**config.mk**
```make
export PLATFORM = asap7
export DESIGN_NAME = fir_decim_fifo
export DESIGN_NICKNAME = d
export VERILOG_FILES = /design/src/rtl/fir_decim_fifo.sv
export SDC_FILE = /design/constraint.sdc
export NUM_CORES = 1
export LEC_CHECK = 0
export ABC_AREA = 1
export BUFFER_PORTS_ARGS = -buffer_cell BUFx4_ASAP7_75t_R
export CAP_MARGIN = 20
export CORE_MARGIN = 1.5
export CORE_UTILIZATION = 30
export CORNER = TC
export DETAILED_ROUTE_END_ITERATION = 8
export GPL_TIMING_DRIVEN = 1
export HOLD_SLACK_MARGIN = 2.0
export PLACE_DENSITY = 0.48
export SLEW_MARGIN = 20
export SYNTH_ARGS = -nofsm -noshare
export SYNTH_HDL_FRONTEND = slang
export SYNTH_SLANG_ARGS = --single-unit
```
**constraint.sdc**
```tcl
# times in ps, capacitances in fF
create_clock -name clk -period 435 [get_ports clk]
set_input_delay 21.75 -clock clk [delete_from_list [all_inputs] [get_ports clk]]
set_output_delay 21.75 -clock clk [all_outputs]
set_load 2 [all_outputs]
```
**src/rtl/fir_decim_fifo.sv**
```systemverilog
// Post-FIR decimator: drops pipeline warm-up samples, keeps every DECIM-th
// sample and buffers kept samples in a first-word-fall-through FIFO.
module fir_decim_fifo #(
  parameter int DATA_W = 16,
  parameter int DECIM  = 4,
  parameter int WARMUP = 14,
  parameter int DEPTH  = 8
) (
  input  logic                         clk,
  input  logic                         rst_n,
  input  logic                         in_en,
  input  logic [DATA_W-1:0]            din,
  output logic [DATA_W-1:0]            m_data,
  output logic                         m_valid,
  input  logic                         m_ready,
  output logic [$clog2(DEPTH+1)-1:0]   fill,
  output logic                         ovf,
  input  logic                         ovf_clr
);

  localparam int AW  = $clog2(DEPTH);
  localparam int FW  = $clog2(DEPTH + 1);
  localparam int WCW = (WARMUP > 1) ? $clog2(WARMUP) : 1;
  localparam int PHW = (DECIM > 1) ? $clog2(DECIM) : 1;

  localparam logic [WCW-1:0] WARM_LAST = WCW'((WARMUP > 0) ? WARMUP - 1 : 0);
  localparam logic [PHW-1:0] PH_LAST   = PHW'(DECIM - 1);
  localparam logic [FW-1:0]  FILL_MAX  = FW'(DEPTH);

  typedef enum logic {WARM, RUN} mode_t;
  localparam mode_t MODE_INIT = (WARMUP == 0) ? RUN : WARM;

  mode_t              r_mode;
  logic [WCW-1:0]     r_warm_cnt;
  logic [PHW-1:0]     r_phase;
  logic [DATA_W-1:0]  r_mem [DEPTH];
  logic [AW-1:0]      r_wr_ptr;
  logic [AW-1:0]      r_rd_ptr;
  logic [FW-1:0]      r_fill;
  logic               r_ovf;

  logic w_keep;
  logic w_pop;
  logic w_push;
  logic w_full;
  logic w_drop;

  always_comb begin
    // NOTE: every always_comb output is given a default first so no latch can be inferred.
    w_keep = 1'b0;
    w_full = (r_fill == FILL_MAX);
    w_pop  = m_valid && m_ready;
    if (r_mode == RUN && in_en && r_phase == '0) w_keep = 1'b1;
    w_push = w_keep && (!w_full || w_pop);
    w_drop = w_keep && w_full && !w_pop;
  end

  // Warm-up / decimation sequencing; RUN is left only through reset.
  always_ff @(posedge clk or posedge rst_n) begin
    if (rst_n) begin
      r_mode     <= MODE_INIT;
      r_warm_cnt <= '0;
      r_phase    <= '0;
    end else if (in_en) begin
      // NOTE: state is updated with non-blocking assignments so every register sees pre-edge values.
      case (r_mode)
        WARM: begin
          r_warm_cnt <= r_warm_cnt + WCW'(1);
          if (r_warm_cnt == WARM_LAST) begin
            r_mode  <= RUN;
            r_phase <= '0;
          end
        end
        RUN: r_phase <= (r_phase == PH_LAST) ? '0 : r_phase + PHW'(1);
        default: r_mode <= MODE_INIT;
      endcase
    end
  end

  // NOTE: sample storage is deliberately not reset; r_fill alone decides what is valid.
  always_ff @(posedge clk) begin
    if (w_push) r_mem[r_wr_ptr] <= din;
  end

  always_ff @(posedge clk or posedge rst_n) begin
    if (rst_n) begin
      r_wr_ptr <= '0;
      r_rd_ptr <= '0;
      r_fill   <= '0;
      r_ovf    <= 1'b0;
    end else begin
      if (w_push) r_wr_ptr <= r_wr_ptr + AW'(1);
      if (w_pop)  r_rd_ptr <= r_rd_ptr + AW'(1);
      if (w_push && !w_pop)      r_fill <= r_fill + FW'(1);
      else if (w_pop && !w_push) r_fill <= r_fill - FW'(1);
      // A drop in the same cycle as a clear keeps the flag set.
      if (w_drop)       r_ovf <= 1'b1;
      else if (ovf_clr) r_ovf <= 1'b0;
    end
  end

  assign m_valid = (r_fill != '0);
  assign m_data  = m_valid ? r_mem[r_rd_ptr] : '0;
  assign fill    = r_fill;
  assign ovf     = r_ovf;

endmodule

```
* Word-level counts from Yosys, hierarchy flattened
Memories as Yosys holds them, arrays and structs flattened.
Cells that the tools add are included.
** Cells by class
- Add/subtract/negate cells :: 6
- Equal/unequal tests :: 4
- Mux-type cells :: 13
- Bitwise operators :: 1
- Reductions and logical operators :: 18
** Operators with widths (number)
- $mux 16 :: 1
- $add 4x1->4 const B :: 2
- $eq 4x4->1 const B :: 2
- $logic_and 1x1->1 :: 8
- $mux 4 :: 2
- $mux 1 :: 7
- $add 3x1->3 const B :: 2
- $mux 2 :: 2
- $pmux 2 s2 :: 1
- $reduce_and 2->1 :: 2
- $reduce_bool 2->1 :: 2
- $reduce_bool 4->1 :: 1
- $sub 4x1->4 const B :: 1
- $logic_not 1->1 :: 3
- $add 2x1->2 const B :: 1
- $eq 2x2->1 const B :: 1
- $logic_not 2->1 :: 1
- $ne 2x2->1 const B :: 1
- $logic_or 1x1->1 :: 1
- $not 1->1 :: 1
** Word-level totals
- Bits in registers :: 18
- Memory bits (writable) :: 128
- Bits of input ports :: 21
- Output and inout bits :: 22
- Logic and storage cells :: 50
- Memories kept :: 1
** Memory list
- r_mem :: words 8, width 16, rd ports 1, clocked after memory_dff 0, wr ports 1, RTL line 36 : logic [DATA_W-1:0] r_mem [DEPTH];

* Logic depth before layout (Yosys ltp)
Gate-level depths: netlist (run 1).
- Depth after elaboration :: 8
- Gate-level depth with buffers :: 10
- Mapped depth without buffers :: 9

* Worst setup path before layout (run 1)
Ideal clock, no wire load.
- Path type :: register to register
- Start point :: reg r_fill[0] (netlist: fill[0])
- End point :: reg r_fill[2] (netlist: fill[2])
- Library setup time :: 19.0 ps
- Data arrival time :: 296.3 ps
- Data required time :: 416.0 ps
- Setup slack :: 119.7 ps
- Stages on the path, launching flop included :: 9
- Path buffers :: 0
- Period minus slack after synthesis :: 315.3 ps
- Path through :: DFFASRHQNx1 -> NAND2x1 -> OAI21x1 -> INVx1 -> NOR2x1 -> FAx1 -> AO21x1 -> NAND2x1 -> XOR2x2
** On the way
- Cells in the longest elaborated chain, start to end :: 7
- Elaborated cells between the ends (all ways) :: 15
- Classes of those cells :: add/sub: 2; eq/ne: 1; mux: 2; reduce/logical: 10
** RTL lines
- start: declaration :: RTL line 39 : logic [FW-1:0] r_fill;
- start signal: assignment :: RTL line 94 : if (w_push && !w_pop) r_fill <= r_fill + FW'(1);
- start signal: assignment :: RTL line 95 : else if (w_pop && !w_push) r_fill <= r_fill - FW'(1);
- branches (longest 7 deep; another with $sub 4x1->4)
Parallel ways; which one is timed is not known. The select of a mux whose other input is x is not followed.
A chain may end at the register's enable or synchronous reset.

* Worst setup path in the final report (run 1)
- Start point :: reg r_rd_ptr[0]
- End point :: out m_data[1]
** On the way
- Cells in the longest elaborated chain, start to end :: 2
** RTL lines
- start: declaration :: RTL line 38 : logic [AW-1:0] r_rd_ptr;
- start signal: assignment :: RTL line 93 : if (w_pop) r_rd_ptr <= r_rd_ptr + AW'(1);
- $mem_v2 8x16
- $mux 16 :: RTL line 103 : assign m_data = m_valid ? r_mem[r_rd_ptr] : '0;
- end: declaration :: RTL line 13 : output logic [DATA_W-1:0] m_data,
Every way passes these cells.

==> report_table.html, run 1 <==
<table>
<tr><th>Metric</th><th>Value</th></tr>
<tr><th colspan="2">Global routing</th></tr>
<tr><td>Pin count of the biggest net entering global routing</td><td>67</td></tr>
<tr><td>Vias in the first global route</td><td>roughly 7100</td></tr>
<tr><td>Global-route congestion overflow total</td><td>0</td></tr>
<tr><td>Tot GR Track Use</td><td>6.46%</td></tr>
<tr><td>Wire length of the first global-routing pass</td><td>4050 microns</td></tr>
<tr><th colspan="2">Detailed routing</th></tr>
<tr><td>Routed via count divided by cell count</td><td>6.98</td></tr>
<tr><td>Number of antenna-violating nets in the routed design</td><td>0</td></tr>
<tr><td>DR WL M3</td><td>1250 microns</td></tr>
<tr><td>Iteration-0 DRC count of the detailed router</td><td>66</td></tr>
<tr><td>Length of the first detailed-routing pass in iterations</td><td>2</td></tr>
<tr><td>Total length of routed M4 wires</td><td>169 microns</td></tr>
<tr><td>Remaining routing DRC violations</td><td>0</td></tr>
<tr><td>Final WL</td><td>approximately 2700 microns</td></tr>
<tr><td>DR vias</td><td>7799</td></tr>
<tr><td>Avg WL per Cell</td><td>approximately 2.4 microns</td></tr>
<tr><td>Detailed-routing wirelength on M2</td><td>approximately 1200 microns</td></tr>
<tr><th colspan="2">Floorplan</th></tr>
<tr><td>Horizontal die dimension</td><td>22.6 microns</td></tr>
<tr><td>Core region area</td><td>374 sq um</td></tr>
<tr><td>Effective utilization at floorplan</td><td>a little under a third</td></tr>
<tr><td>Overall die height</td><td>22.6 microns</td></tr>
<tr><td>Total die area</td><td>approximately 510 sq um</td></tr>
<tr><td>Number of rows created at floorplan</td><td>71</td></tr>
<tr><td>Boundary Pins</td><td>43</td></tr>
<tr><th colspan="2">Worst setup path</th></tr>
<tr><td>Top fanout value on the critical path</td><td>between 60 and 70</td></tr>
<tr><td>Worst setup path start</td><td>r_rd_ptr[0]$_DFFE_PP0P_</td></tr>
<tr><td>Kind of critical path</td><td>reg -&gt; out</td></tr>
<tr><td>Critical path startpoint category</td><td>register</td></tr>
<tr><td>Required time at the endpoint of the critical path</td><td>413 ps</td></tr>
<tr><td>Kind of capture point of the worst setup path</td><td>output port</td></tr>
<tr><td>Arrival time worst endpoint</td><td>398 ps</td></tr>
<tr><td>Worst reg2reg path startpoint</td><td>fill[1]$_DFFE_PP0P_</td></tr>
<tr><th colspan="2">Logic synthesis</th></tr>
<tr><td>Cells after synthesis</td><td>between 800 and 900</td></tr>
<tr><td>Mean post-synth cell area</td><td>0.128 sq um</td></tr>
<tr><td>Fraction of synthesis flops using an asynchronous set or reset pin</td><td>12.3%</td></tr>
<tr><td>Count of yosys warnings during synthesis</td><td>1</td></tr>
<tr><td>Main flop type after synthesis</td><td>DFFHQNx1_ASAP7_75t_R</td></tr>
<tr><td>Synth Register Bits</td><td>146</td></tr>
<tr><td>Part of the Yosys area used for sequential elements</td><td>between 30% and 40%</td></tr>
<tr><td>Area of the mapped netlist</td><td>115 sq um</td></tr>
<tr><td>Post-synthesis cell type count</td><td>30</td></tr>
<tr><th colspan="2">STA</th></tr>
<tr><td>Final period util</td><td>96.4%</td></tr>
<tr><td>Maximum clock frequency</td><td>2380 MHz</td></tr>
<tr><td>RSZ-0062 raised after global routing</td><td>false</td></tr>
<tr><td>Setup violators final</td><td>0</td></tr>
<tr><td>Minimum clock period</td><td>~420 ps</td></tr>
<tr><td>Number of hold-slack violations in the final timing report</td><td>0</td></tr>
<tr><td>Final setup slack of the worst path</td><td>15.5 ps</td></tr>
<tr><td>Total negative slack</td><td>0 ps</td></tr>
<tr><td>Post-route clock skew</td><td>6.04 ps</td></tr>
<tr><td>Max-Slew Margin vs Limit</td><td>around 36%</td></tr>
<tr><td>Final Max Tran Viols</td><td>0</td></tr>
<tr><td>Transition time of the tightest slew-check pin</td><td>206 ps</td></tr>
<tr><th colspan="2">Layout</th></tr>
<tr><td>Final nets</td><td>985</td></tr>
<tr><td>Area Growth Syn to Fin</td><td>10.9%</td></tr>
<tr><td>Final-layout fill cell count</td><td>~1800</td></tr>
<tr><td>Antenna cells</td><td>0</td></tr>
<tr><td>Fraction of final layout cells sized beyond drive strength 1</td><td>19.1%</td></tr>
<tr><th colspan="2">Clock network</th></tr>
<tr><td>Skew-Pair Late Insertion Delay</td><td>86 ps</td></tr>
<tr><td>Clock Sink Count</td><td>146</td></tr>
<tr><td>CTS tree</td><td>done</td></tr>
<tr><td>Clock transition at the registers of the reported paths</td><td>18 ps</td></tr>
<tr><td>Cell chosen for the clock root</td><td>BUFx4_ASAP7_75t_R</td></tr>
<tr><td>Clock tree buffer depth</td><td>2</td></tr>
<tr><td>Number of gates resized after CTS</td><td>0</td></tr>
<tr><td>H-tree levels</td><td>4</td></tr>
<tr><td>Post-CTS setup-driven buffer insertion count</td><td>0</td></tr>
<tr><td>CTS Buf Count</td><td>17</td></tr>
<tr><td>Post-cts hold buffer count</td><td>26</td></tr>
<tr><th colspan="2">Placement</th></tr>
<tr><td>GP Congestion</td><td>0.523</td></tr>
<tr><td>Post-Place Worst Slack</td><td>93.5 ps</td></tr>
<tr><td>Final HPWL from detailed placement</td><td>about 1700 microns</td></tr>
<tr><td>Count of port buffers added during placement</td><td>42</td></tr>
<tr><th colspan="2">Run</th></tr>
<tr><td>Number of max-cap violations</td><td>0</td></tr>
<tr><th colspan="2">Min path</th></tr>
<tr><td>Startpoint of the worst hold path</td><td>din[0]</td></tr>
<tr><td>Worst hold path class</td><td>in -&gt; reg</td></tr>
<tr><th colspan="2">Run status</th></tr>
<tr><td>Outcome</td><td>complete, no violations</td></tr>
<tr><th colspan="2">Power</th></tr>
<tr><td>LEAKAGE</td><td>0.105 uW</td></tr>
<tr><td>Total power divided by cell area</td><td>19400 mW/mm^2</td></tr>
<tr><td>Peak VDD IR</td><td>0.00444 V</td></tr>
</table>
[synthesized netlist by cell type, types with 6 or more instances]
master                   instances  area share (%)
NAND2x1_ASAP7_75t_R             29             2.2
NOR2x2_ASAP7_75t_R              14             1.8
OR3x1_ASAP7_75t_R                8            0.61
DFFHQNx1_ASAP7_75t_R           128              33
BUFx12f_ASAP7_75t_R              6             1.4
AO21x1_ASAP7_75t_R             130             9.9
DFFASRHQNx1_ASAP7_75t_R         18             5.9
INVx1_ASAP7_75t_R              147             5.6
AND3x1_ASAP7_75t_R              33             2.5
NOR2x1_ASAP7_75t_R              28             2.1
BUFx3_ASAP7_75t_R                9            0.69
BUFx6f_ASAP7_75t_R              16             2.0
OA21x2_ASAP7_75t_R              18             1.6
XOR2x2_ASAP7_75t_R              13             1.8
OAI21x1_ASAP7_75t_R            246              25
BUFx2_ASAP7_75t_R               31             2.0
[path summary, 6_finish.rpt]
check / depth (start not counted) / slack [ps] / to
hold / removal: 3 / 11 / r_mem[7][0]$_DFFE_PP_
hold reg to reg: 3 / 61 / r_mem[3][7]$_DFFE_PP_
setup / recovery: 7 / 15 / m_data[1]
setup reg to reg: 8 / 90 / r_wr_ptr[2]$_DFFE_PP0P_
min in group asynchronous: 4 / 14 / r_warm_cnt[2]$_DFFE_PP0P_
max in group asynchronous: 4 / 381 / r_wr_ptr[2]$_DFFE_PP0P_
[cell families (layout without fill, tap and decap cells)]
logic type,count (synthesis),after routing,synth area share (%)
adder cells (fa/ha/maj),1,1,0.178
XOR/XNOR,13,13,1.82
other,1,18,0.0381
AND/OR/NAND/NOR,121,121,10.3
buffers and inverters,217,280,12.3
flip-flops,146,146,38.5
AO/OA/AOI/OAI,397,397,36.8
[report_power, final]
group	switching [uW]	internal (uW)
clock network	181	247
registers	104	691
logic	721	519
[placed cells by master, fill, tap and decap left out, types with 26 or more instances in the layout]
cell type	Yosys	layout
AND3x1_ASAP7_75t_R	33	33
AO21x1_ASAP7_75t_R	130	130
BUFx2_ASAP7_75t_R	31	26
BUFx3_ASAP7_75t_R	9	26
BUFx4_ASAP7_75t_R	3	43
DFFHQNx1_ASAP7_75t_R	128	128
INVx1_ASAP7_75t_R	147	146
NAND2x1_ASAP7_75t_R	29	29
NOR2x1_ASAP7_75t_R	28	28
OAI21x1_ASAP7_75t_R	246	246
[per-stage QoR]
stage / hold WS [ps] / utilization, % / power, uW / cells / area [sq um]
detailed placement: 58.2 / 31.9 / 2060 / 1060 / 119
floorplan: 28.9 / - / 1850 / 913 / 115
global route: 5.34 / 34.0 / 2570 / 1118 / 127
CTS: 5.48 / 34.0 / 2490 / 1118 / 127
global placement: 58.6 / 31.9 / 2060 / 1060 / 119
finish: 11.5 / 34.0 / 2460 / 1118 / 127
[final cells by class]
cell class	instances	area [sq um]	area share (%)
Tie cell	18	0.787	0.619
Tap cell	142	4.14	3.25
Multi-Input combinational cell	532	56.4	44.3
Clock buffer	21	4.80	3.77
Timing Repair Buffer	98	9.04	7.10
Clock inverter	11	1.25	0.985
Inverter	150	6.65	5.23
Sequential cell	146	44.1	34.7
[flip-flops by register name, summed over array words and instances (netlist names)]
register / cells
r_rd_ptr: 3
r_wr_ptr: 3
fill: 4
r_mode: 1
r_warm_cnt: 4
r_mem: 128
r_phase: 2
ovf: 1
[metal layers]
metal	part of all wire [%]	global-route usage, %	vias up
M1	-	-	3037
M4	6.3	1.68	41
M2	45	16.0	4412
M3	47	12.4	309
M6	0	0	0
M5	1.2	1.20	0
M7	0	0	-
[worst max-delay path: stages, from the launching register on]
cell                     delay (ps)
DFFASRHQNx1_ASAP7_75t_R          65
BUFx3_ASAP7_75t_R                74
AO21x1_ASAP7_75t_R               45
AO21x1_ASAP7_75t_R               25
NAND2x1_ASAP7_75t_R              16
OAI21x1_ASAP7_75t_R              12
NOR2x1_ASAP7_75t_R               15
BUFx4_ASAP7_75t_R                28
No activity file was read; power rests on OpenSTA's default activity.
==> run 2, diff against run 1 <==
--- a/config.mk
+++ b/config.mk
@@ -5,7 +5,6 @@
 export SDC_FILE = /design/constraint.sdc
 export NUM_CORES = 1
 export LEC_CHECK = 0
-export ABC_AREA = 1
 export BUFFER_PORTS_ARGS = -buffer_cell BUFx4_ASAP7_75t_R
 export CAP_MARGIN = 20
 export CORE_MARGIN = 1.5
==> run 2 against run 1 <==
Fmax increased by 0.50%. Synthesized cell count down 2.3%. Critical path depth shrank 1. Register-to-register slack worse by 20 ps. Non-clock buffer count increased by 10. Hold slack worse by 6.3 ps. Largest power group unchanged. Cell count shrank 2.3%. Design area down 3.9%. Via count up 6.0%. Power decreased by 4.8%. Critical path type unchanged. Clock power fell by 4%.
==> report_table.html, run 2 <==
<table>
<tr><th>Metric</th><th>Value</th></tr>
<tr><th colspan="2">Clock network</th></tr>
<tr><td>CTS tree</td><td>done</td></tr>
<tr><td>Skew-Pair Late Insertion Delay</td><td>86 ps</td></tr>
<tr><td>Cell chosen for the clock root</td><td>BUFx4_ASAP7_75t_R</td></tr>
<tr><td>H-tree levels</td><td>4</td></tr>
<tr><td>Clock Sink Count</td><td>roughly 150</td></tr>
<tr><td>Post-CTS setup-driven buffer insertion count</td><td>0</td></tr>
<tr><td>Clock tree buffer depth</td><td>2</td></tr>
<tr><td>CTS Buf Count</td><td>17</td></tr>
<tr><td>Clock transition at the registers of the reported paths</td><td>16 ps</td></tr>
<tr><th colspan="2">STA</th></tr>
<tr><td>Transition time of the tightest slew-check pin</td><td>181 ps</td></tr>
<tr><td>Number of hold-slack violations in the final timing report</td><td>0</td></tr>
<tr><td>Minimum clock period</td><td>417 ps</td></tr>
<tr><td>Total negative slack</td><td>0 ps</td></tr>
<tr><td>Maximum clock frequency</td><td>2400 MHz</td></tr>
<tr><td>Post-route clock skew</td><td>5.38 ps</td></tr>
<tr><td>Final period util</td><td>96.0%</td></tr>
<tr><td>Final Max Tran Viols</td><td>0</td></tr>
<tr><td>Max-Slew Margin vs Limit</td><td>43.3%</td></tr>
<tr><td>Setup violators final</td><td>0</td></tr>
<tr><td>RSZ-0062 raised after global routing</td><td>false</td></tr>
<tr><th colspan="2">Logic synthesis</th></tr>
<tr><td>Cells after synthesis</td><td>just under 900</td></tr>
<tr><td>Ranking of synthesized cells by area</td><td>DFFHQNx1_ASAP7_75t_R, OA211x2_ASAP7_75t_R, OR4x1_ASAP7_75t_R</td></tr>
<tr><td>Synth Register Bits</td><td>about 150</td></tr>
<tr><td>Fraction of synthesis flops using an asynchronous set or reset pin</td><td>around an eighth</td></tr>
<tr><td>Most used standard cell by instance count after synthesis</td><td>INVx1_ASAP7_75t_R</td></tr>
<tr><td>Area share of the leading cell type in the synthesized netlist</td><td>34.5%</td></tr>
<tr><td>Mean post-synth cell area</td><td>between 0.1 and 0.15 sq um</td></tr>
<tr><td>Cell types with the highest counts after synthesis</td><td>INVx1_ASAP7_75t_R, DFFHQNx1_ASAP7_75t_R, NAND2x1_ASAP7_75t_R, OR4x1_ASAP7_75t_R</td></tr>
<tr><td>Count of yosys warnings during synthesis</td><td>1</td></tr>
<tr><td>Area of the mapped netlist</td><td>108 sq um</td></tr>
<tr><td>Main flop type after synthesis</td><td>DFFHQNx1_ASAP7_75t_R</td></tr>
<tr><td>Part of the Yosys area used for sequential elements</td><td>around two fifths</td></tr>
<tr><td>Cell taking the most area after synthesis</td><td>DFFHQNx1_ASAP7_75t_R</td></tr>
<tr><td>Post-synthesis cell type count</td><td>36</td></tr>
<tr><th colspan="2">Layout</th></tr>
<tr><td>Area Growth Syn to Fin</td><td>13.2%</td></tr>
<tr><td>Commonest non-fill, non-tap cells in the layout</td><td>INVx1_ASAP7_75t_R, DFFHQNx1_ASAP7_75t_R, NAND2x1_ASAP7_75t_R, OR4x1_ASAP7_75t_R</td></tr>
<tr><td>Final standard cell area without fillers</td><td>122 sq um</td></tr>
<tr><td>Final nets</td><td>965</td></tr>
<tr><td>Fraction of final layout cells sized beyond drive strength 1</td><td>31.9%</td></tr>
<tr><td>Area taken by multi-input logic gates</td><td>51.4 sq um</td></tr>
<tr><td>Most common cell after layout, fill and taps aside</td><td>INVx1_ASAP7_75t_R</td></tr>
<tr><td>Reg with most FFs</td><td>r_mem</td></tr>
<tr><td>Area taken by flip-flops and latches</td><td>~44 sq um</td></tr>
<tr><td>Antenna cells</td><td>0</td></tr>
<tr><td>Max FFs per register</td><td>approximately 130</td></tr>
<tr><td>Final-layout fill cell count</td><td>approximately 1700</td></tr>
<tr><th colspan="2">Global routing</th></tr>
<tr><td>Tot GR Track Use</td><td>~7.1%</td></tr>
<tr><td>Vias in the first global route</td><td>7416</td></tr>
<tr><td>Global-route congestion overflow total</td><td>0</td></tr>
<tr><td>Wire length of the first global-routing pass</td><td>between 4000 and 5000 microns</td></tr>
<tr><td>Pin count of the biggest net entering global routing</td><td>72</td></tr>
<tr><th colspan="2">Detailed routing</th></tr>
<tr><td>Routed via count divided by cell count</td><td>~7.6</td></tr>
<tr><td>DR vias</td><td>between 8000 and 9000</td></tr>
<tr><td>Iteration-0 DRC count of the detailed router</td><td>approximately 230</td></tr>
<tr><td>Remaining routing DRC violations</td><td>0</td></tr>
<tr><td>Top layer in use</td><td>M5</td></tr>
<tr><td>Number of antenna-violating nets in the routed design</td><td>0</td></tr>
<tr><td>DR WL M3</td><td>about 1400 microns</td></tr>
<tr><td>Final WL</td><td>2880 microns</td></tr>
<tr><td>Avg WL per Cell</td><td>roughly 2.6 microns</td></tr>
<tr><td>Length of the first detailed-routing pass in iterations</td><td>3</td></tr>
<tr><td>Detailed-routing wirelength on M2</td><td>between 1000 and 1500 microns</td></tr>
<tr><td>Total length of routed M4 wires</td><td>168 microns</td></tr>
<tr><th colspan="2">Power</th></tr>
<tr><td>Total power divided by cell area</td><td>19200 mW/mm^2</td></tr>
<tr><td>Internal Power</td><td>1540 uW</td></tr>
<tr><td>LEAKAGE</td><td>0.100 uW</td></tr>
<tr><td>Switching part of the total</td><td>34.3%</td></tr>
<tr><td>Part of the total power dissipated in the clock network</td><td>17.5%</td></tr>
<tr><td>Peak VDD IR</td><td>0.00448 V</td></tr>
<tr><td>Sequential Power Share</td><td>36.1%</td></tr>
<tr><td>Combinational share of power</td><td>between 40% and 50%</td></tr>
<tr><td>Switching power of the nets</td><td>805 uW</td></tr>
<tr><th colspan="2">Worst setup path</th></tr>
<tr><td>Cells along the critical path</td><td>BUFx6f -&gt; NAND2x1 -&gt; OA211x2 -&gt; OR3x1 -&gt; AND3x1 -&gt; BUFx4</td></tr>
<tr><td>Slowest library cell on the worst path</td><td>DFFASRHQNx1_ASAP7_75t_R</td></tr>
<tr><td>Category of cells accounting for the largest share of critical-path delay</td><td>simple AND/OR/NAND/NOR gates</td></tr>
<tr><td>Kind of critical path</td><td>reg -&gt; out</td></tr>
<tr><td>Required time at the endpoint of the critical path</td><td>~410 ps</td></tr>
<tr><td>Top fanout value on the critical path</td><td>64</td></tr>
<tr><td>Arrival time worst endpoint</td><td>396 ps</td></tr>
<tr><td>Critical path startpoint category</td><td>register</td></tr>
<tr><td>Kind of capture point of the worst setup path</td><td>output port</td></tr>
<tr><td>Max stage delay on crit path</td><td>around 74 ps</td></tr>
<tr><td>CP bufs+invs</td><td>2</td></tr>
<tr><th colspan="2">Floorplan</th></tr>
<tr><td>Core region area</td><td>353 sq um</td></tr>
<tr><td>Effective utilization at floorplan</td><td>30.6%</td></tr>
<tr><td>Total die area</td><td>483 sq um</td></tr>
<tr><td>Horizontal die dimension</td><td>roughly 22 microns</td></tr>
<tr><td>Number of rows created at floorplan</td><td>69</td></tr>
<tr><td>Boundary Pins</td><td>43</td></tr>
<tr><td>Overall die height</td><td>22.0 microns</td></tr>
<tr><th colspan="2">Run</th></tr>
<tr><td>Number of max-cap violations</td><td>0</td></tr>
<tr><th colspan="2">Placement</th></tr>
<tr><td>Count of port buffers added during placement</td><td>42</td></tr>
<tr><td>GP Congestion</td><td>around 0.54</td></tr>
<tr><td>Instance area after placement</td><td>113 sq um</td></tr>
<tr><td>Final HPWL from detailed placement</td><td>1670 microns</td></tr>
<tr><th colspan="2">Run status</th></tr>
<tr><td>Outcome</td><td>complete, no violations</td></tr>
<tr><th colspan="2">Min path</th></tr>
<tr><td>Worst hold path class</td><td>in -&gt; reg</td></tr>
</table>
[run 2: changes by cell type after synthesis, moves of 32 or more]
cell                 previous run  this run
OA21x2_ASAP7_75t_R             18        67
AND4x1_ASAP7_75t_R              1        67
BUFx2_ASAP7_75t_R              31        64
AO21x1_ASAP7_75t_R            130        57
OA211x2_ASAP7_75t_R             0        65
OAI21x1_ASAP7_75t_R           246         2
OR4x1_ASAP7_75t_R               0        68
OR3x1_ASAP7_75t_R               8        40
NAND2x1_ASAP7_75t_R            29        68
[run 2: worst reg2reg max path, stage by stage (launching register included)]
cell,delay [ps]
DFFASRHQNx1_ASAP7_75t_R,81
INVx1_ASAP7_75t_R,31
AND4x1_ASAP7_75t_R,62
AND3x2_ASAP7_75t_R,48
FAx1_ASAP7_75t_R,55
OR4x1_ASAP7_75t_R,41
OA211x2_ASAP7_75t_R,38
[run 2: worst paths after layout]
check                           slack, ps               startpoint                       to  depth (start not counted)
max in group asynchronous             381                    rst_n  r_wr_ptr[2]$_DFFE_PP0P_                          4
worst min register to register         65   r_mem[3][13]$_DFFE_PP_   r_mem[3][13]$_DFFE_PP_                          2
worst max register to register         70       r_mode$_DFFE_PP0P_      fill[1]$_DFFE_PP0P_                          6
worst max-delay path                   18  r_rd_ptr[0]$_DFFE_PP0P_                m_data[1]                          6
min in group asynchronous              15                    rst_n      fill[3]$_DFFE_PP0P_                          4
worst min-delay path                    5                   din[9]    r_mem[0][9]$_DFFE_PP_                          4
[run 2: cell families after synthesis]
family	after synthesis	synth area share, %
AND/OR/NAND/NOR	287	26.0
buffers and inverters	224	11.6
AO/OA/AOI/OAI	207	20.0
flip-flops	146	40.8
XOR/XNOR	9	1.34
adder cells (fa/ha/maj)	1	0.189
other	1	0.0405
[run 2: metrics by stage]
step | worst slack [ps] | total power (uW) | hold WS, ps | instances | utilization, %
after floorplan | 67.9 | 1730 | 16.5 | 892 | -
after global placement | 83.4 | 1950 | 40.1 | 1015 | 32.1
after detailed placement | 74.9 | 1950 | 40.0 | 1015 | 32.1
after CTS | 1.77 | 2360 | 2.23 | 1091 | 34.6
after global routing | 1.40 | 2430 | 2.86 | 1092 | 34.6
final | 17.6 | 2350 | 5.17 | 1092 | 34.6
[run 2: final cells by class]
class	count	share of cell area, %
timing repair buffer	108	7.95
clock buffer	22	3.86
clock inverter	8	0.787
tie	18	0.644
inverter	148	5.34
sequential	146	36.1
tap	138	3.29
multi-input combinational	504	42.0
[run 2: repair_timing]
action / 4_1_cts / 5_1_grt
endpoints found under the hold margin: 155 / 4
hold buffers: 46 / 1
gates resized for setup: 0 / 1
setup endpoints to repair: 0 / 16
[run 2: power by group through the flow]
stage	clock [uW]	combinational, uW	sequential (uW)
4_1_cts	414	1100	848
5_1_grt	426	1150	857
3_5_place_dp	0	1090	863
2_1_floorplan	0	880	850
6_report	409	1090	847
3_3_place_gp	0	1090	862
[run 2: metal layers]
metal  up-vias  track usage (%)
M7           -                0
M6           0                0
M5           0             1.26
M4          35             1.82
M3         330             13.9
M2        4730             17.6
M1        3175                -
==> run 3, diff against run 2 <==
--- a/config.mk
+++ b/config.mk
@@ -7,7 +7,7 @@
 export LEC_CHECK = 0
 export BUFFER_PORTS_ARGS = -buffer_cell BUFx4_ASAP7_75t_R
 export CAP_MARGIN = 20
-export CORE_MARGIN = 1.5
+export CORE_MARGIN = 1.2
 export CORE_UTILIZATION = 30
 export CORNER = TC
 export DETAILED_ROUTE_END_ITERATION = 8
==> run 3 against run 2 <==
Largest power group unchanged. Register-to-register slack improved by 3 ps. Cell count hardly changed. Combinational power about the same. Die area shrank 5.4%.
==> report_table.html, run 3 (synthesis results as in run 2) <==
<table>
<tr><th>Metric</th><th>Value</th></tr>
<tr><th colspan="2">Detailed routing</th></tr>
<tr><td>Final WL</td><td>2960 microns</td></tr>
<tr><td>Number of antenna-violating nets in the routed design</td><td>0</td></tr>
<tr><td>DR WL M3</td><td>1440 microns</td></tr>
<tr><td>Detailed-routing wirelength on M2</td><td>1250 microns</td></tr>
<tr><td>Routed via count divided by cell count</td><td>7.56</td></tr>
<tr><td>Remaining routing DRC violations</td><td>0</td></tr>
<tr><td>Iteration-0 DRC count of the detailed router</td><td>189</td></tr>
<tr><td>Length of the first detailed-routing pass in iterations</td><td>4</td></tr>
<tr><td>Total length of routed M4 wires</td><td>223 microns</td></tr>
<tr><td>Top layer in use</td><td>M5</td></tr>
<tr><td>DR vias</td><td>8266</td></tr>
<tr><td>Avg WL per Cell</td><td>2.71 microns</td></tr>
<tr><th colspan="2">Clock network</th></tr>
<tr><td>CTS Buf Count</td><td>17</td></tr>
<tr><td>Clock tree buffer depth</td><td>2</td></tr>
<tr><td>H-tree levels</td><td>4</td></tr>
<tr><td>CTS tree</td><td>done</td></tr>
<tr><td>Clock Sink Count</td><td>146</td></tr>
<tr><td>Skew-Pair Late Insertion Delay</td><td>85 ps</td></tr>
<tr><td>Cell chosen for the clock root</td><td>BUFx4_ASAP7_75t_R</td></tr>
<tr><td>Number of gates resized after CTS</td><td>0</td></tr>
<tr><td>Clock transition at the registers of the reported paths</td><td>between 15 and 20 ps</td></tr>
<tr><th colspan="2">Global routing</th></tr>
<tr><td>Pin count of the biggest net entering global routing</td><td>72</td></tr>
<tr><td>Global-route congestion overflow total</td><td>0</td></tr>
<tr><td>Wire length of the first global-routing pass</td><td>4320 microns</td></tr>
<tr><td>Tot GR Track Use</td><td>between 7 and 8%</td></tr>
<tr><td>Vias in the first global route</td><td>about 7300</td></tr>
<tr><th colspan="2">Worst setup path</th></tr>
<tr><td>Worst reg2reg path startpoint</td><td>r_mode$_DFFE_PP0P_</td></tr>
<tr><td>Kind of capture point of the worst setup path</td><td>output port</td></tr>
<tr><td>Slack of the worst reg-to-reg path</td><td>73 ps</td></tr>
<tr><td>Capture instance of the worst register-to-register path</td><td>fill[1]$_DFFE_PP0P_</td></tr>
<tr><td>Top fanout value on the critical path</td><td>21</td></tr>
<tr><td>Worst setup path start</td><td>r_rd_ptr[1]$_DFFE_PP0P_</td></tr>
<tr><td>Category of cells accounting for the largest share of critical-path delay</td><td>buffers and inverters</td></tr>
<tr><td>Worst-case reg-to-reg path depth</td><td>6</td></tr>
<tr><td>CP bufs+invs</td><td>3</td></tr>
<tr><td>Required time at the endpoint of the critical path</td><td>413 ps</td></tr>
<tr><td>Max stage delay on crit path</td><td>60 ps</td></tr>
<tr><td>Critical path startpoint category</td><td>register</td></tr>
<tr><td>Cells along the critical path</td><td>INVx1 -&gt; BUFx3 -&gt; OA211x2 -&gt; OR3x1 -&gt; AND3x1 -&gt; BUFx4</td></tr>
<tr><td>Slowest library cell on the worst path</td><td>DFFASRHQNx1_ASAP7_75t_R</td></tr>
<tr><td>Kind of critical path</td><td>reg -&gt; out</td></tr>
<tr><td>Arrival time worst endpoint</td><td>380 ps</td></tr>
<tr><th colspan="2">Placement</th></tr>
<tr><td>Post-Place Cells</td><td>1014</td></tr>
<tr><td>Count of port buffers added during placement</td><td>42</td></tr>
<tr><td>Post-Place Worst Slack</td><td>80.5 ps</td></tr>
<tr><td>Final HPWL from detailed placement</td><td>1660 microns</td></tr>
<tr><td>Instance area after placement</td><td>113 sq um</td></tr>
<tr><td>GP Congestion</td><td>0.535</td></tr>
<tr><th colspan="2">Floorplan</th></tr>
<tr><td>Boundary Pins</td><td>43</td></tr>
<tr><td>Number of rows created at floorplan</td><td>69</td></tr>
<tr><td>Horizontal die dimension</td><td>about 21 microns</td></tr>
<tr><td>Effective utilization at floorplan</td><td>between 30% and 40%</td></tr>
<tr><td>Overall die height</td><td>21.4 microns</td></tr>
<tr><td>Core region area</td><td>352 sq um</td></tr>
<tr><td>Total die area</td><td>between 400 and 500 sq um</td></tr>
<tr><th colspan="2">Layout</th></tr>
<tr><td>Fraction of final layout cells sized beyond drive strength 1</td><td>31.8%</td></tr>
<tr><td>Final standard cell area without fillers</td><td>122 sq um</td></tr>
<tr><td>Max FFs per register</td><td>128</td></tr>
<tr><td>Reg with most FFs</td><td>r_mem</td></tr>
<tr><td>Area taken by multi-input logic gates</td><td>roughly 50 sq um</td></tr>
<tr><td>Antenna cells</td><td>0</td></tr>
<tr><td>Commonest non-fill, non-tap cells in the layout</td><td>INVx1_ASAP7_75t_R, DFFHQNx1_ASAP7_75t_R, NAND2x1_ASAP7_75t_R, OR4x1_ASAP7_75t_R</td></tr>
<tr><td>Final nets</td><td>964</td></tr>
<tr><td>Post-route non-filler standard cell count</td><td>1093</td></tr>
<tr><td>Most common cell after layout, fill and taps aside</td><td>INVx1_ASAP7_75t_R</td></tr>
<tr><td>Area taken by flip-flops and latches</td><td>44.1 sq um</td></tr>
<tr><td>Final-layout fill cell count</td><td>1683</td></tr>
<tr><td>Area Growth Syn to Fin</td><td>13.2%</td></tr>
<tr><th colspan="2">STA</th></tr>
<tr><td>Final Max Tran Viols</td><td>0</td></tr>
<tr><td>Maximum clock frequency</td><td>2490 MHz</td></tr>
<tr><td>RSZ-0062 raised after global routing</td><td>false</td></tr>
<tr><td>Final period util</td><td>92.4%</td></tr>
<tr><td>Setup violators final</td><td>0</td></tr>
<tr><td>Max-Slew Margin vs Limit</td><td>a little under half</td></tr>
<tr><td>Number of hold-slack violations in the final timing report</td><td>0</td></tr>
<tr><td>Total negative slack</td><td>0 ps</td></tr>
<tr><td>Transition time of the tightest slew-check pin</td><td>175 ps</td></tr>
<tr><td>Final setup slack of the worst path</td><td>between 30 and 40 ps</td></tr>
<tr><td>Minimum clock period</td><td>402 ps</td></tr>
<tr><td>Post-route clock skew</td><td>5.70 ps</td></tr>
<tr><th colspan="2">Min path</th></tr>
<tr><td>Worst hold path class</td><td>in -&gt; reg</td></tr>
<tr><td>Endpoint of the worst hold-timing path</td><td>r_mem[3][12]$_DFFE_PP_</td></tr>
<tr><td>Cell depth of the worst min-delay path</td><td>4</td></tr>
<tr><td>Startpoint of the worst hold path</td><td>din[12]</td></tr>
<tr><th colspan="2">Power</th></tr>
<tr><td>LEAKAGE</td><td>0.100 uW</td></tr>
<tr><td>Peak VDD IR</td><td>0.00337 V</td></tr>
<tr><td>Total power divided by cell area</td><td>a little under 20000 mW/mm^2</td></tr>
<tr><th colspan="2">Run</th></tr>
<tr><td>Number of max-cap violations</td><td>0</td></tr>
<tr><th colspan="2">Run status</th></tr>
<tr><td>Outcome</td><td>complete, no violations</td></tr>
</table>
-- run 3: changes by cell type in the layout (fill, tap and decap cells not counted), sizes merged --
cell     previous run  this run
CKINVDC             1         0
BUF               130       131
INV               155       156
-- run 3: worst max path at each step --
stage | endpoint | slack [ps] | cells past startpoint
final | m_data[12] | 33 | 6
after global routing | m_data[12] | 14 | 6
after CTS | m_data[12] | 1 | 6
after detailed placement | fill[1]$_DFFE_PP0P_ | 80 | 6
after global placement | fill[1]$_DFFE_PP0P_ | 86 | 6
after floorplan | fill[2]$_DFFE_PP0P_ | 68 | 10
-- run 3: area by class of cell --
type	count	area share (%)
multi-input cells	504	42.0
flip-flops and latches	146	36.1
repair buffers	107	7.99
inverters	148	5.32
clock buffers	24	4.10
well taps	138	3.29
tie cells	18	0.643
clock inverters	8	0.596
-- run 3: repair_timing --
item	in CTS	in global routing
setup endpoints to repair	0	15
setup buffers	0	2
hold buffers	45	0
endpoints found under the hold margin	155	0
-- run 3: per-stage QoR --
stage	util [%]	hold WS (ps)	total power (uW)
after floorplan	-	16.5	1730
after global placement	32.1	40.1	1960
after detailed placement	32.1	40.2	1960
after CTS	34.7	2.42	2380
after global routing	34.8	3.06	2460
final	34.8	7.98	2380
-- run 3: power breakdown --
part           internal, uW  total [uW]  switching, uW  leakage, uW
sequential              746         847            101       0.0325
clock                   250         422            172      0.00839
combinational           566        1110            541       0.0592
-- run 3: metal layers --
layer / track usage, % / vias up
M3: 15.4 / 416
M5: 1.74 / 0
M1: - / 3175
M7: 0 / -
M6: 0 / 0
M4: 2.12 / 45
M2: 18.4 / 4630
-- run 3: worst register-to-register path, delay by kind of cell, from the launching register on --
family | cells | stage delay [ps]
AND/OR/NAND/NOR | 3 | 149
AO/OA/AOI/OAI | 1 | 38
adder cells (fa/ha/maj) | 1 | 55
flip-flops | 1 | 80
buffers and inverters | 1 | 32
